$ cat config.mk
export PLATFORM = asap7
export DESIGN_NAME = axi_burst_split
export DESIGN_NICKNAME = d
export VERILOG_FILES = /design/src/rtl/amba_axi_pkg.sv /design/src/rtl/axi_burst_addr_gen.sv /design/src/rtl/axi_burst_split.sv
export SDC_FILE = /design/constraint.sdc
export NUM_CORES = 1
export LEC_CHECK = 0
export BUFFER_PORTS_ARGS = -buffer_cell BUFx2_ASAP7_75t_R
export CORE_UTILIZATION = 50
export CORNER = TC
export DETAILED_ROUTE_END_ITERATION = 16
export PLACE_DENSITY = 0.8
export SKIP_CTS_REPAIR_TIMING = 1
export SYNTH_ARGS = -nofsm -noshare
export SYNTH_HDL_FRONTEND = slang
export SYNTH_SLANG_ARGS = --single-unit
$ cat constraint.sdc
# times in ps, capacitances in fF
create_clock -name clk -period 1060 [get_ports clk]
set_clock_uncertainty 5 [all_clocks]
set_input_delay 53 -clock clk [delete_from_list [all_inputs] [get_ports clk]]
set_output_delay 53 -clock clk [all_outputs]
set_load 0.5 [all_outputs]
$ cat src/rtl/amba_axi_pkg.sv
// rtl/amba_axi_pkg.sv - AXI widths, channel structs, splitter FSM states and burst address helpers
package amba_axi_pkg;
    localparam int ID_W   = 4;
    localparam int ADDR_W = 32;
    localparam int DATA_W = 32;
    localparam int STRB_W = DATA_W / 8;
    localparam int USER_W = 1;

    localparam logic [1:0] BURST_FIXED = 2'b00;
    localparam logic [1:0] BURST_INCR  = 2'b01;
    localparam logic [1:0] BURST_WRAP  = 2'b10;
    localparam logic [1:0] RESP_OKAY   = 2'b00;
    localparam logic [1:0] RESP_EXOKAY = 2'b01;
    localparam logic [1:0] RESP_SLVERR = 2'b10;
    localparam logic [1:0] RESP_DECERR = 2'b11;

    typedef enum logic [1:0] {W_IDLE, W_BEAT, W_RESP, W_DONE} axi_wr_st_t;
    typedef enum logic [1:0] {R_IDLE, R_ADDR, R_DATA} axi_rd_st_t;

    typedef struct packed {
        logic [ID_W-1:0]   awid;
        logic [ADDR_W-1:0] awaddr;
        logic [7:0]        awlen;
        logic [2:0]        awsize;
        logic [1:0]        awburst;
        logic              awlock;
        logic [3:0]        awcache;
        logic [2:0]        awprot;
        logic [3:0]        awqos;
        logic [3:0]        awregion;
        logic [USER_W-1:0] awuser;
        logic              awvalid;
        logic [DATA_W-1:0] wdata;
        logic [STRB_W-1:0] wstrb;
        logic              wlast;
        logic [USER_W-1:0] wuser;
        logic              wvalid;
        logic              bready;
        logic [ID_W-1:0]   arid;
        logic [ADDR_W-1:0] araddr;
        logic [7:0]        arlen;
        logic [2:0]        arsize;
        logic [1:0]        arburst;
        logic              arlock;
        logic [3:0]        arcache;
        logic [2:0]        arprot;
        logic [3:0]        arqos;
        logic [3:0]        arregion;
        logic [USER_W-1:0] aruser;
        logic              arvalid;
        logic              rready;
    } s_axi_mosi_t;

    typedef struct packed {
        logic              awready;
        logic              wready;
        logic [ID_W-1:0]   bid;
        logic [1:0]        bresp;
        logic [USER_W-1:0] buser;
        logic              bvalid;
        logic              arready;
        logic [ID_W-1:0]   rid;
        logic [DATA_W-1:0] rdata;
        logic [1:0]        rresp;
        logic              rlast;
        logic [USER_W-1:0] ruser;
        logic              rvalid;
    } s_axi_miso_t;

    // OKAY/SLVERR/DECERR encodings already rank by severity once EXOKAY folds to OKAY.
    function automatic logic [1:0] merge_resp(input logic [1:0] acc, input logic [1:0] resp);
        logic [1:0] r;
        r = (resp == RESP_EXOKAY) ? RESP_OKAY : resp;
        return (r > acc) ? r : acc;
    endfunction

    function automatic logic [ADDR_W-1:0] burst_next_addr(
        input logic [ADDR_W-1:0] addr,
        input logic [2:0]        size,
        input logic [7:0]        len,
        input logic [1:0]        burst
    );
        logic [ADDR_W-1:0] step;
        logic [ADDR_W-1:0] mask;
        step = ADDR_W'(1) << size;
        mask = ((ADDR_W'(len) + ADDR_W'(1)) << size) - ADDR_W'(1);
        case (burst)
            BURST_FIXED: return addr;
            BURST_WRAP:  return (addr & ~mask) | ((addr + step) & mask);
            default:     return addr + step;
        endcase
    endfunction
endpackage

$ cat src/rtl/axi_burst_addr_gen.sv
// rtl/axi_burst_addr_gen.sv - next beat address for FIXED/INCR/WRAP bursts
module axi_burst_addr_gen
    import amba_axi_pkg::*;
(
    input  logic [ADDR_W-1:0] addr,
    input  logic [2:0]        size,
    input  logic [7:0]        len,
    input  logic [1:0]        burst,
    output logic [ADDR_W-1:0] next_addr
);
    assign next_addr = burst_next_addr(addr, size, len, burst);
endmodule

$ cat src/rtl/axi_burst_split.sv
// rtl/axi_burst_split.sv - splits upstream AXI bursts into single-beat downstream transactions
module axi_burst_split
    import amba_axi_pkg::*;
(
    input  logic        clk,
    input  logic        rst,
    input  s_axi_mosi_t axi_mosi_i,
    output s_axi_miso_t axi_miso_o,
    output s_axi_mosi_t axi_mosi_o,
    input  s_axi_miso_t axi_miso_i
);
    axi_wr_st_t        w_state, w_state_nxt;
    logic [ID_W-1:0]   w_id;
    logic [ADDR_W-1:0] w_addr, w_addr_nxt;
    logic [7:0]        w_len, w_beat;
    logic [2:0]        w_size, w_prot;
    logic [1:0]        w_burst, w_resp;
    logic              aw_done, w_done, aw_fire, w_fire;

    axi_rd_st_t        r_state, r_state_nxt;
    logic [ID_W-1:0]   r_id;
    logic [ADDR_W-1:0] r_addr, r_addr_nxt;
    logic [7:0]        r_len, r_beat;
    logic [2:0]        r_size, r_prot;
    logic [1:0]        r_burst;
    logic              r_fire;

    logic unused_fields;
    assign unused_fields = ^{axi_mosi_i.awlock, axi_mosi_i.awcache, axi_mosi_i.awqos,
                             axi_mosi_i.awregion, axi_mosi_i.awuser, axi_mosi_i.wlast,
                             axi_mosi_i.wuser, axi_mosi_i.arlock, axi_mosi_i.arcache,
                             axi_mosi_i.arqos, axi_mosi_i.arregion, axi_mosi_i.aruser,
                             axi_miso_i.bid, axi_miso_i.buser, axi_miso_i.rid,
                             axi_miso_i.rlast, axi_miso_i.ruser};

    axi_burst_addr_gen u_wr_addr (.addr(w_addr), .size(w_size), .len(w_len), .burst(w_burst), .next_addr(w_addr_nxt));
    axi_burst_addr_gen u_rd_addr (.addr(r_addr), .size(r_size), .len(r_len), .burst(r_burst), .next_addr(r_addr_nxt));

    always_comb begin
        axi_miso_o  = '0;
        axi_mosi_o  = '0;
        w_state_nxt = w_state;
        r_state_nxt = r_state;
        aw_fire     = 1'b0;
        w_fire      = 1'b0;
        r_fire      = 1'b0;

        axi_mosi_o.awid    = w_id;
        axi_mosi_o.awaddr  = w_addr;
        axi_mosi_o.awsize  = w_size;
        axi_mosi_o.awburst = BURST_INCR;
        axi_mosi_o.awprot  = w_prot;
        axi_mosi_o.wdata   = axi_mosi_i.wdata;
        axi_mosi_o.wstrb   = axi_mosi_i.wstrb;
        axi_mosi_o.wlast   = 1'b1;
        axi_miso_o.bid     = w_id;
        axi_miso_o.bresp   = w_resp;
        axi_mosi_o.arid    = r_id;
        axi_mosi_o.araddr  = r_addr;
        axi_mosi_o.arsize  = r_size;
        axi_mosi_o.arburst = BURST_INCR;
        axi_mosi_o.arprot  = r_prot;
        axi_miso_o.rid     = r_id;
        axi_miso_o.rdata   = axi_miso_i.rdata;
        axi_miso_o.rresp   = axi_miso_i.rresp;

        case (w_state)
            W_IDLE: begin
                axi_miso_o.awready = 1'b1;
                if (axi_mosi_i.awvalid) w_state_nxt = W_BEAT;
            end
            W_BEAT: begin
                axi_mosi_o.awvalid = !aw_done;
                axi_mosi_o.wvalid  = axi_mosi_i.wvalid && !w_done;
                axi_miso_o.wready  = axi_miso_i.wready && !w_done;
                aw_fire = !aw_done && axi_miso_i.awready;
                w_fire  = axi_mosi_o.wvalid && axi_miso_i.wready;
                if ((aw_done || aw_fire) && (w_done || w_fire)) w_state_nxt = W_RESP;
            end
            W_RESP: begin
                axi_mosi_o.bready = 1'b1;
                if (axi_miso_i.bvalid) w_state_nxt = (w_beat == w_len) ? W_DONE : W_BEAT;
            end
            default: begin
                axi_miso_o.bvalid = 1'b1;
                if (axi_mosi_i.bready) w_state_nxt = W_IDLE;
            end
        endcase

        case (r_state)
            R_IDLE: begin
                axi_miso_o.arready = 1'b1;
                if (axi_mosi_i.arvalid) r_state_nxt = R_ADDR;
            end
            R_ADDR: begin
                axi_mosi_o.arvalid = 1'b1;
                if (axi_miso_i.arready) r_state_nxt = R_DATA;
            end
            default: begin
                axi_miso_o.rvalid = axi_miso_i.rvalid;
                axi_miso_o.rlast  = (r_beat == r_len);
                axi_mosi_o.rready = axi_mosi_i.rready;
                r_fire = axi_miso_i.rvalid && axi_mosi_i.rready;
                if (r_fire) r_state_nxt = (r_beat == r_len) ? R_IDLE : R_ADDR;
            end
        endcase

        // Handshake signals stay quiet for the whole reset, not just after the first edge.
        if (!rst) begin
            axi_miso_o.awready = 1'b0;
            axi_miso_o.wready  = 1'b0;
            axi_miso_o.bvalid  = 1'b0;
            axi_miso_o.arready = 1'b0;
            axi_miso_o.rvalid  = 1'b0;
            axi_mosi_o.awvalid = 1'b0;
            axi_mosi_o.wvalid  = 1'b0;
            axi_mosi_o.bready  = 1'b0;
            axi_mosi_o.arvalid = 1'b0;
            axi_mosi_o.rready  = 1'b0;
        end
    end

    always_ff @(posedge clk) begin
        if (!rst) begin
            w_state <= W_IDLE;
            w_id    <= '0;
            w_addr  <= '0;
            w_len   <= '0;
            w_size  <= '0;
            w_burst <= '0;
            w_prot  <= '0;
            w_beat  <= '0;
            w_resp  <= RESP_OKAY;
            aw_done <= 1'b0;
            w_done  <= 1'b0;
        end else begin
            w_state <= w_state_nxt;
            case (w_state)
                W_IDLE: if (axi_mosi_i.awvalid) begin
                    w_id    <= axi_mosi_i.awid;
                    w_addr  <= axi_mosi_i.awaddr;
                    w_len   <= axi_mosi_i.awlen;
                    w_size  <= axi_mosi_i.awsize;
                    w_burst <= axi_mosi_i.awburst;
                    w_prot  <= axi_mosi_i.awprot;
                    w_beat  <= '0;
                    w_resp  <= RESP_OKAY;
                    aw_done <= 1'b0;
                    w_done  <= 1'b0;
                end
                W_BEAT: if (w_state_nxt == W_RESP) begin
                    aw_done <= 1'b0;
                    w_done  <= 1'b0;
                end else begin
                    if (aw_fire) aw_done <= 1'b1;
                    if (w_fire)  w_done  <= 1'b1;
                end
                W_RESP: if (axi_miso_i.bvalid) begin
                    w_resp <= merge_resp(w_resp, axi_miso_i.bresp);
                    if (w_beat != w_len) begin
                        w_beat <= w_beat + 8'd1;
                        w_addr <= w_addr_nxt;
                    end
                end
                default: ;
            endcase
        end
    end

    always_ff @(posedge clk) begin
        if (!rst) begin
            r_state <= R_IDLE;
            r_id    <= '0;
            r_addr  <= '0;
            r_len   <= '0;
            r_size  <= '0;
            r_burst <= '0;
            r_prot  <= '0;
            r_beat  <= '0;
        end else begin
            r_state <= r_state_nxt;
            if (r_state == R_IDLE && axi_mosi_i.arvalid) begin
                r_id    <= axi_mosi_i.arid;
                r_addr  <= axi_mosi_i.araddr;
                r_len   <= axi_mosi_i.arlen;
                r_size  <= axi_mosi_i.arsize;
                r_burst <= axi_mosi_i.arburst;
                r_prot  <= axi_mosi_i.arprot;
                r_beat  <= '0;
            end else if (r_fire && r_beat != r_len) begin
                r_beat <= r_beat + 8'd1;
                r_addr <= r_addr_nxt;
            end
        end
    end
endmodule
==> results of run 1 <==
[registers in the layout, indices dropped and copies added, names as in the netlist]
name	flops
r_beat	8
r_prot	3
aw_done	1
r_state	2
w_size	3
w_resp	2
r_len	8
w_done	1
w_state	2
w_beat	8
w_prot	3
r_id	4
r_addr	32
w_burst	2
r_burst	2
w_addr	32
w_id	4
w_len	8
r_size	3
[per-layer routing]
metal	share of wire	up-vias
M5	0.044	36
M4	0.14	276
M1	-	5405
M2	0.34	7503
M7	0	-
M3	0.48	1202
M6	0.0038	0
[area by class of cell]
class,instances,share of cell area
Clock inverter,8,0.003942
Sequential cell,128,0.2018
Multi-Input combinational cell,1002,0.5901
Tie cell,52,0.01230
Tap cell,136,0.02144
Timing Repair Buffer,284,0.1128
Clock buffer,24,0.02728
Inverter,128,0.03027
[power by group]
group / internal, mW / switching [mW]
Sequential: 0.160 / 0.0213
Combinational: 0.0917 / 0.0834
Clock: 0.103 / 0.0663
[through the flow]
stage	setup WS [ps]	area [sq um]	cells	power (mW)
2_1_floorplan	580.8	172.3	1550	0.3350
3_3_place_gp	416.7	175.4	1678	0.3543
3_5_place_dp	413.8	175.4	1678	0.3560
4_1_cts	405.8	181.2	1710	0.5225
5_1_grt	379.7	184.9	1762	0.5403
6_report	397.0	184.9	1762	0.5261
[logic make-up (layout without fill, tap and decap cells)]
family                    after synthesis  after routing  synth area share
buffers and inverters                 368            444            0.1386
xor gates and xnor gates               71             71           0.06701
AOI/OAI and AO/OA                     436            436            0.2999
other                                   2             52         0.0005141
and+or+nand+nor                       495            495            0.2746
DFF                                   128            128            0.2194
[how the worst max path moves through the flow]
stage	start	to	slack (ps)	depth (start not counted)
3_3_place_gp	r_size[1]	r_addr[14]	417	9
4_1_cts	r_size[1]	r_addr[14]	406	9
5_1_grt	r_size[1]	r_addr[14]	380	9
3_5_place_dp	r_size[1]	r_addr[14]	414	9
2_1_floorplan	r_len[3]	r_addr[14]	581	12
6_report	r_size[1]	r_addr[14]	397	9
[layout by cell type (no fill, tap or decap), drive strengths merged, types with 25 or more instances in the layout]
cell type / n
AO21: 112
AOI21: 30
OA211: 95
OAI21: 44
AND3: 63
OR3: 69
AND2: 68
XNOR2: 47
BUF: 308
OA21: 48
OR2: 49
AO221: 26
OR4: 43
INV: 136
NOR2: 43
AO32: 25
NAND2: 83
OR5: 28
AND4: 26
TIELO: 49
DFFHQN: 128
[worst max-delay path, stage by stage (launching register included)]
cell and delay (ps):
DFFHQNx1 132, INVx1 105, OA211x2 80, AO32x1 39, AO21x1 25, OR4x1 59, OR5x1 84, OA211x2 50
OR3x1 31, OA221x2 37
==> summary.txt, run 1 <==
Setup path
  • R2R Setup Slk: 397 ps
  • CP Max Fanout: 25
  • CP required: 1136 ps
  • Startpoint Class: flip-flop
  • Reg2Reg Capture Point: r_addr[14]
  • Crit path capture type: flip-flop
  • Reg2Reg Depth: 9
  • Worst r2r src: r_size[1]
  • Crit path DAT: 739 ps
  • Critical path class: reg2reg

Clocking
  • CTS root buffer: BUFx4
  • Clock Latency Late Sink: 90 ps
  • H-tree depth: 4
  • Maximum clock path buffer count: 2
  • Clock-pin slew on the worst setup and hold paths: 16 ps
  • Inserted Clock Buffers: 17
  • # clock sinks: 128
  • CTS tree: done

Logic synthesis
  • FF+latch count, synth: 128
  • Most common cell in the netlist: BUFx2
  • Sequential share of the synthesized area: 0.2194
  • Cell Area, Synth: 170.1 sq um
  • Synthesized instance count: 1,500
  • Area leader, netlist: DFFHQNx1
  • Ys async rst share: 0
  • Syn. warnings: 1
  • Commonest cells post-synth: BUFx2, DFFHQNx1, INVx1, AO21x1, OA211x2
  • Post-synth top area share: 0.2194
  • Top FF cell, synth: DFFHQNx1
  • Synth area leaders: DFFHQNx1, BUFx2, OA211x2
  • Syn_area_per_cell: 0.1134 sq um
  • Cell variety after synth: 45

Global route
  • Grt M3 use: 0.2270
  • Largest net degree at the start of global routing: 61
  • GR peak layer: M2
  • M2 GRT Util: 0.2602
  • First-pass GRT wire length: 6285 microns
  • Gr ovfl total: 0
  • Global Route Usage Sum: 0.1156
  • M4 GRT Util: 0.04172
  • Vias in the first global route: 12,430

Timing
  • Tcrit/Tclk final: 0.6254
  • Achievable Freq: 1.508 GHz
  • Tmin final: 663.0 ps
  • Max-slew violation count: 0
  • Endpoints failing hold: 0
  • Final setup fails: 0
  • Min Hold Slack: 5.089 ps
  • RSZ-0062 raised after global routing: no
  • Rel. slew slack: 0.2240
  • Total negative setup slack: 0 ps
  • Worst-margin pin slew: 248.3 ps

Final layout
  • Fin nets: 1,842
  • Fill cell total of the finished layout: 1,727
  • Share of layout cells above drive strength 1: 0.4114
  • N_diodes: 0
  • Multi-input logic area: 109.1 sq um
  • Post-layout util: 0.5471
  • Area grow syn2layout: 8.697%
  • Register Area: 37.32 sq um

Drt
  • M3 Wirelength: 2001 microns
  • Initial DRT Pass Iterations: 5
  • M2 wire length: 1408 microns
  • DRT iter0 DRCs: 323
  • Routed WL: 4194 microns
  • Antenna-violating nets left: 0
  • Detailed-routed wire length on M4: 581 microns
  • DRC: 0
  • Vias: 14,420
  • Post-DR vias/cell: 8.185
  • Routed length per instance: 2.380 microns

Hold path
  • WHS Endpoint: w_addr[18]
  • Worst hold-check path type: in2reg
  • Hold path depth: 4
  • Hold_sp: axi_mosi_i[157]

Place
  • DPL Wire Length: 3089 microns
  • Global placement routability congestion: 0.5728
  • Port Buf Inserts: 222

Power and ir drop
  • Maximum vdd drop: 1150 uV
  • P per Cell Area: 2844 nW/um^2
  • P_leak: 157.9 nW

Floorplan
  • Die ar.: 418.1 sq um
  • Core footprint: 338.1 sq um
  • Row count: 68
  • Die X: 20.45 microns
  • Initial Util: 0.5033
  • IO Pins: 456
  • Chip Height: 20.45 microns

Status
  • Status: finished, final reports clean

Job
  • Max Cap Viol: 0
Power figures use the tool's default switching activity.
==> inputs of run 2 (changes only) <==
- CORE_UTILIZATION: 50 -> 48
- clock period: 1060 -> 600 ps (I/O delays scaled with it)
==> summary.txt, run 2 (same netlist as run 1, synthesis figures left out) <==
Setup path
  • CP required: 674 ps (was 1136 ps)
  • Crit path capture type: flip-flop (unchanged)
  • Startpoint Class: flip-flop (unchanged)
  • Critical path class: reg2reg (unchanged)
  • Crit path DAT: 626 ps (was 739 ps)
  • CP Max Fanout: 10 (was 25)

Floorplan
  • IO Pins: 456 (unchanged)
  • Row count: 69 (was 68)
  • Initial Util: 0.4860 (was 0.5033)
  • Die ar.: 433.8 sq um (was 418.1 sq um)
  • Chip Height: 20.83 microns (was 20.45 microns)
  • Core footprint: 350.1 sq um (was 338.1 sq um)
  • Die X: 20.83 microns (was 20.45 microns)

Drt
  • Detailed-routed wire length on M4: 577 microns (was 581 microns)
  • M2 wire length: 1449 microns (was 1408 microns)
  • Initial DRT Pass Iterations: 4 (was 5)
  • M3 Wirelength: 2179 microns (was 2001 microns)
  • Post-DR vias/cell: 7.941 (was 8.185)
  • Routed WL: 4425 microns (was 4194 microns)
  • DRC: 0 (unchanged)
  • DRT iter0 DRCs: 385 (was 323)
  • Routed length per instance: 2.298 microns (was 2.380 microns)
  • Antenna-violating nets left: 0 (unchanged)
  • Vias: 15,290 (was 14,420)

Final layout
  • Commonest non-fill, non-tap cell in the layout: BUFx2 (unchanged)
  • Commonest cells after routing, fill and taps aside: BUFx2, INVx1, DFFHQNx1 (unchanged)
  • N_diodes: 0 (unchanged)
  • Top flop regs: r_addr (32), w_addr (32) (unchanged)
  • Fin nets: 2,004 (was 1,842)
  • Area grow syn2layout: 16.32% (was 8.697%)
  • Share of layout cells above drive strength 1: 0.4648 (was 0.4114)

Clocking
  • Clock Latency Late Sink: 88 ps (was 90 ps)
  • CTS tree: done (unchanged)
  • CTS root buffer: BUFx4 (unchanged)
  • Clock-pin slew on the worst setup and hold paths: 17 ps (was 16 ps)
  • Inserted Clock Buffers: 17 (unchanged)
  • Maximum clock path buffer count: 2 (unchanged)
  • # clock sinks: 128 (unchanged)
  • H-tree depth: 4 (unchanged)

Place
  • Global placement routability congestion: 0.5741 (was 0.5728)
  • DPL Wire Length: 3156 microns (was 3089 microns)
  • Port Buf Inserts: 222 (unchanged)

Power and ir drop
  • Maximum vdd drop: 2147 uV (was 1150 uV)
  • Share of power burned in registers: 0.315 (was 0.345)
  • Switching Share: 0.3153 (was 0.3250)
  • P_leak: 172.5 nW (was 157.9 nW)
  • Power consumption: 0.9878 mW (was 0.5261 mW)
  • Clock share of power: 0.337 (was 0.322)
  • Internal power: 0.6761 mW (was 0.3549 mW)
  • Combinational group share of total power: 0.348 (was 0.333)
  • Sw Pwr: 0.3115 mW (was 0.1710 mW)
  • P per Cell Area: 4991 nW/um^2 (was 2844 nW/um^2)

Global route
  • Gr ovfl total: 0 (unchanged)
  • Largest net degree at the start of global routing: 105 (was 61)
  • Global Route Usage Sum: 0.1133 (was 0.1156)
  • First-pass GRT wire length: 6439 microns (was 6285 microns)
  • Vias in the first global route: 12,670 (was 12,430)

Hold path
  • Worst hold-check path type: in2reg (unchanged)

Timing
  • Achievable Freq: 1.813 GHz (was 1.508 GHz)
  • Rel. slew slack: 0.3829 (was 0.2240)
  • Tcrit/Tclk final: 0.9192 (was 0.6254)
  • Max-slew violation count: 0 (unchanged)
  • Total negative setup slack: 0 ps (unchanged)
  • Worst-margin pin slew: 197.5 ps (was 248.3 ps)
  • Tmin final: 551.5 ps (was 663.0 ps)
  • RSZ-0062 raised after global routing: no (unchanged)
  • Final setup fails: 0 (unchanged)
  • Endpoints failing hold: 0 (unchanged)

Job
  • Max Cap Viol: 0 (unchanged)

Status
  • Status: finished, final reports clean (unchanged)
==> run 2: changes by cell type in the layout (fill, tap and decap cells not counted), sizes merged <==
cell  before  now
INV      136  134
BUF      308  472
==> run 2: stage by stage <==
| stage | instance area (sq um) | worst slack [ps] | hold WS [ps] | utilization | instances |
|---|---|---|---|---|---|
| after floorplan | 172.3 | 120.8 | 31.93 | - | 1550 |
| after global placement | 177.0 | 63.33 | 52.13 | 0.5057 | 1697 |
| after detailed placement | 177.0 | 57.96 | 52.16 | 0.5057 | 1697 |
| after CTS | 183.5 | 51.41 | -43.30 | 0.5243 | 1729 |
| after global routing | 197.9 | 33.25 | 0.1577 | 0.5653 | 1926 |
| final | 197.9 | 48.51 | 5.041 | 0.5653 | 1926 |
==> run 2: critical path, cell delays in order (launching register included) <==
cell and delay, ps:
DFFHQNx1 74, OR5x1 87, OR2x2 44, OA211x2 45, AO21x1 23, OR4x1 58
OR5x1 83, OA211x2 50, OR3x1 31, OA221x2 37
==> run 2: layer usage <==
layer / global-route usage / vias to the layer above / share of wire
M1: - / 5729 / -
M6: 0.005092 / 0 / 0.0032
M2: 0.2499 / 7949 / 0.33
M3: 0.2254 / 1280 / 0.49
M7: 0 / - / 0
M5: 0.03412 / 52 / 0.046
M4: 0.03993 / 284 / 0.13
==> run 2: area by class of cell <==
cell class | instances | area [sq um]
tie cells | 52 | 2.274
clock inverters | 6 | 0.5395
repair buffers | 446 | 33.04
well taps | 138 | 4.024
flip-flops and latches | 128 | 37.32
fillers | 1679 | 152.2
clock buffers | 26 | 5.963
inverters | 128 | 5.599
multi-input cells | 1002 | 109.1
==> run 2: path summary, 6_finish.rpt <==
| path | start | slack [ps] | end | cells after the start |
|---|---|---|---|---|
| worst min-delay path | axi_mosi_i[42] | 5 | r_addr[10] | 5 |
| worst max register to register | r_len[4] | 49 | r_addr[14] | 9 |
| worst min register to register | r_addr[31] | 63 | r_addr[31] | 2 |
| worst max-delay path | r_len[4] | 49 | r_addr[14] | 9 |
==> run 2: power groups by stage <==
stage	registers (mW)	clock network [mW]	logic [mW]
floorplan	0.308	0	0.284
finish	0.311	0.333	0.344
CTS	0.311	0.335	0.316
global route	0.312	0.344	0.358
detailed placement	0.318	0	0.315
global placement	0.318	0	0.312
==> inputs of run 3 (changes only) <==
- BUFFER_PORTS_ARGS: -buffer_cell BUFx2_ASAP7_75t_R -> -buffer_cell BUFx4_ASAP7_75t_R
==> summary.txt, run 3 (same netlist as run 1, synthesis figures left out) <==
Timing
  • Achievable Freq: 1.819 GHz (was 1.813 GHz)
  • Tmin final: 549.7 ps (was 551.5 ps)
  • Tcrit/Tclk final: 0.9162 (was 0.9192)
  • Worst-margin pin slew: 199.4 ps (was 197.5 ps)
  • Rel. slew slack: 0.3769 (was 0.3829)
  • Max-slew violation count: 0 (unchanged)
  • Final setup fails: 0 (unchanged)
  • RSZ-0062 raised after global routing: no (unchanged)
  • Endpoints failing hold: 0 (unchanged)
  • Total negative setup slack: 0 ps (unchanged)

Place
  • Port Buf Inserts: 222 (unchanged)
  • Global placement routability congestion: 0.5858 (was 0.5741)
  • Placed Area: 183.6 sq um (was 177.0 sq um)
  • DPL Wire Length: 3232 microns (was 3156 microns)

Hold path
  • Worst hold-check path type: in2reg (unchanged)

Clocking
  • Clock Latency Late Sink: 88 ps (about the same)
  • # clock sinks: 128 (unchanged)
  • Inserted Clock Buffers: 17 (unchanged)
  • Clock-pin slew on the worst setup and hold paths: 16 ps (was 17 ps)
  • CTS root buffer: BUFx4 (unchanged)
  • Maximum clock path buffer count: 2 (unchanged)
  • CTS tree: done (unchanged)
  • H-tree depth: 4 (unchanged)

Final layout
  • Area grow syn2layout: 17.59% (was 16.32%)
  • Post-layout util: 0.5715 (was 0.5653)
  • Commonest non-fill, non-tap cell in the layout: BUFx4 (was BUFx2)
  • Top flop regs: r_addr (32), w_addr (32) (unchanged)
  • N_diodes: 0 (unchanged)
  • Commonest cells after routing, fill and taps aside: BUFx4, BUFx2, INVx1, DFFHQNx1, AO21x1 (was BUFx2, INVx1, DFFHQNx1)
  • Final instance area: 200.1 sq um (was 197.9 sq um)
  • Share of layout cells above drive strength 1: 0.4481 (was 0.4648)
  • Fin nets: 1,950 (was 2,004)

Floorplan
  • Row count: 69 (unchanged)
  • IO Pins: 456 (unchanged)
  • Die X: 20.83 microns (unchanged)
  • Chip Height: 20.83 microns (unchanged)
  • Core footprint: 350.1 sq um (unchanged)
  • Die ar.: 433.8 sq um (unchanged)
  • Initial Util: 0.4860 (unchanged)

Drt
  • Vias: 15,110 (was 15,290)
  • Post-DR vias/cell: 8.073 (was 7.941)
  • Antenna-violating nets left: 0 (unchanged)
  • DRT iter0 DRCs: 464 (was 385)
  • Routed length per instance: 2.357 microns (was 2.298 microns)
  • DRC: 0 (unchanged)
  • Initial DRT Pass Iterations: 4 (unchanged)
  • Routed WL: 4413 microns (was 4425 microns)

Setup path
  • Crit-path slowest cell: OR5x1 (unchanged)
  • CP endpoint: r_addr[14] (unchanged)
  • Worst r2r src: r_len[4] (unchanged)
  • CP Max Fanout: 10 (unchanged)
  • CP required: 675 ps (was 674 ps)
  • R2R Setup Slk: 50 ps (was 49 ps)
  • Reg2Reg Depth: 9 (unchanged)
  • Slowest cell delay on critical path: 87 ps (about the same)
  • Startpoint Class: flip-flop (unchanged)
  • Crit path capture type: flip-flop (unchanged)
  • Critical path class: reg2reg (unchanged)
  • Crit-path cells: OR5x1 -> OR2x2 -> OA211x2 -> AO21x1 -> OR4x1 -> OR5x1 -> OA211x2 -> OR3x1 -> OA221x2 (unchanged)
  • Critical Path Start: r_len[4] (unchanged)
  • Crit path DAT: 625 ps (was 626 ps)
  • Reg2Reg Capture Point: r_addr[14] (unchanged)

Power and ir drop
  • Power consumption: 0.9815 mW (was 0.9878 mW)
  • P_leak: 181.5 nW (was 172.5 nW)
  • P per Cell Area: 4906 nW/um^2 (was 4991 nW/um^2)
  • Maximum vdd drop: 2351 uV (was 2147 uV)

Global route
  • First-pass GRT wire length: 6578 microns (was 6439 microns)
  • Global Route Usage Sum: 0.1159 (was 0.1133)
  • Largest net degree at the start of global routing: 88 (was 105)
  • Vias in the first global route: 12,920 (was 12,670)
  • Gr ovfl total: 0 (unchanged)

Job
  • Max Cap Viol: 0 (unchanged)

Status
  • Status: finished, final reports clean (unchanged)
run 3: layer usage:
metal  up-vias  global-route usage  routed length (microns)
M1        5621                   -                        -
M2        7909              0.2567                     1461
M3        1259              0.2313                     2155
M4         272             0.04119                      589
M5          52             0.03177                      192
M6           0            0.005092                       14
M7           -                   0                        0
run 3: stage by stage:
| stage | worst slack (ps) | std cells | hold slack, ps |
|---|---|---|---|
| 4_1_cts | 53.46 | 1731 | -35.74 |
| 6_report | 50.25 | 1872 | 2.682 |
| 3_5_place_dp | 57.47 | 1699 | 55.01 |
| 3_3_place_gp | 65.32 | 1699 | 55.01 |
| 2_1_floorplan | 120.8 | 1550 | 31.93 |
| 5_1_grt | 34.14 | 1872 | 0.04165 |
run 3: final cells by class:
| type | count | area, sq um |
|---|---|---|
| Sequential cell | 128 | 37.32 |
| Tap cell | 138 | 4.024 |
| Tie cell | 52 | 2.274 |
| Timing Repair Buffer | 392 | 35.53 |
| Multi-Input combinational cell | 1002 | 109.1 |
| Clock inverter | 8 | 0.6707 |
| Clock buffer | 24 | 5.511 |
| Fill cell | 1701 | 150.0 |
| Inverter | 128 | 5.599 |
run 3: worst min-delay path by stage:
stage                     from              to  slack (ps)  cells after the start
2_1_floorplan   axi_mosi_i[62]      r_addr[30]          32                      2
5_1_grt        axi_mosi_i[147]       w_addr[8]        0.04                      4
4_1_cts         axi_mosi_i[62]      r_addr[30]         -36                      3
3_3_place_gp    axi_miso_i[12]  axi_miso_o[12]          55                      0
3_5_place_dp    axi_miso_i[12]  axi_miso_o[12]          55                      0
6_report       axi_mosi_i[147]       w_addr[8]           3                      4
run 3: critical path: cells and delay by family, from the launching register on:
kind	cells	cell delay, ps
AO/OA/AOI/OAI	4	155
flip-flops	1	73
AND/OR/NAND/NOR	5	305
run 3: report_power, final:
group / internal, mW / leakage (nW) / switching, mW
sequential: 0.283 / 28.7 / 0.0288
combinational: 0.191 / 144 / 0.161
clock: 0.200 / 9.17 / 0.117
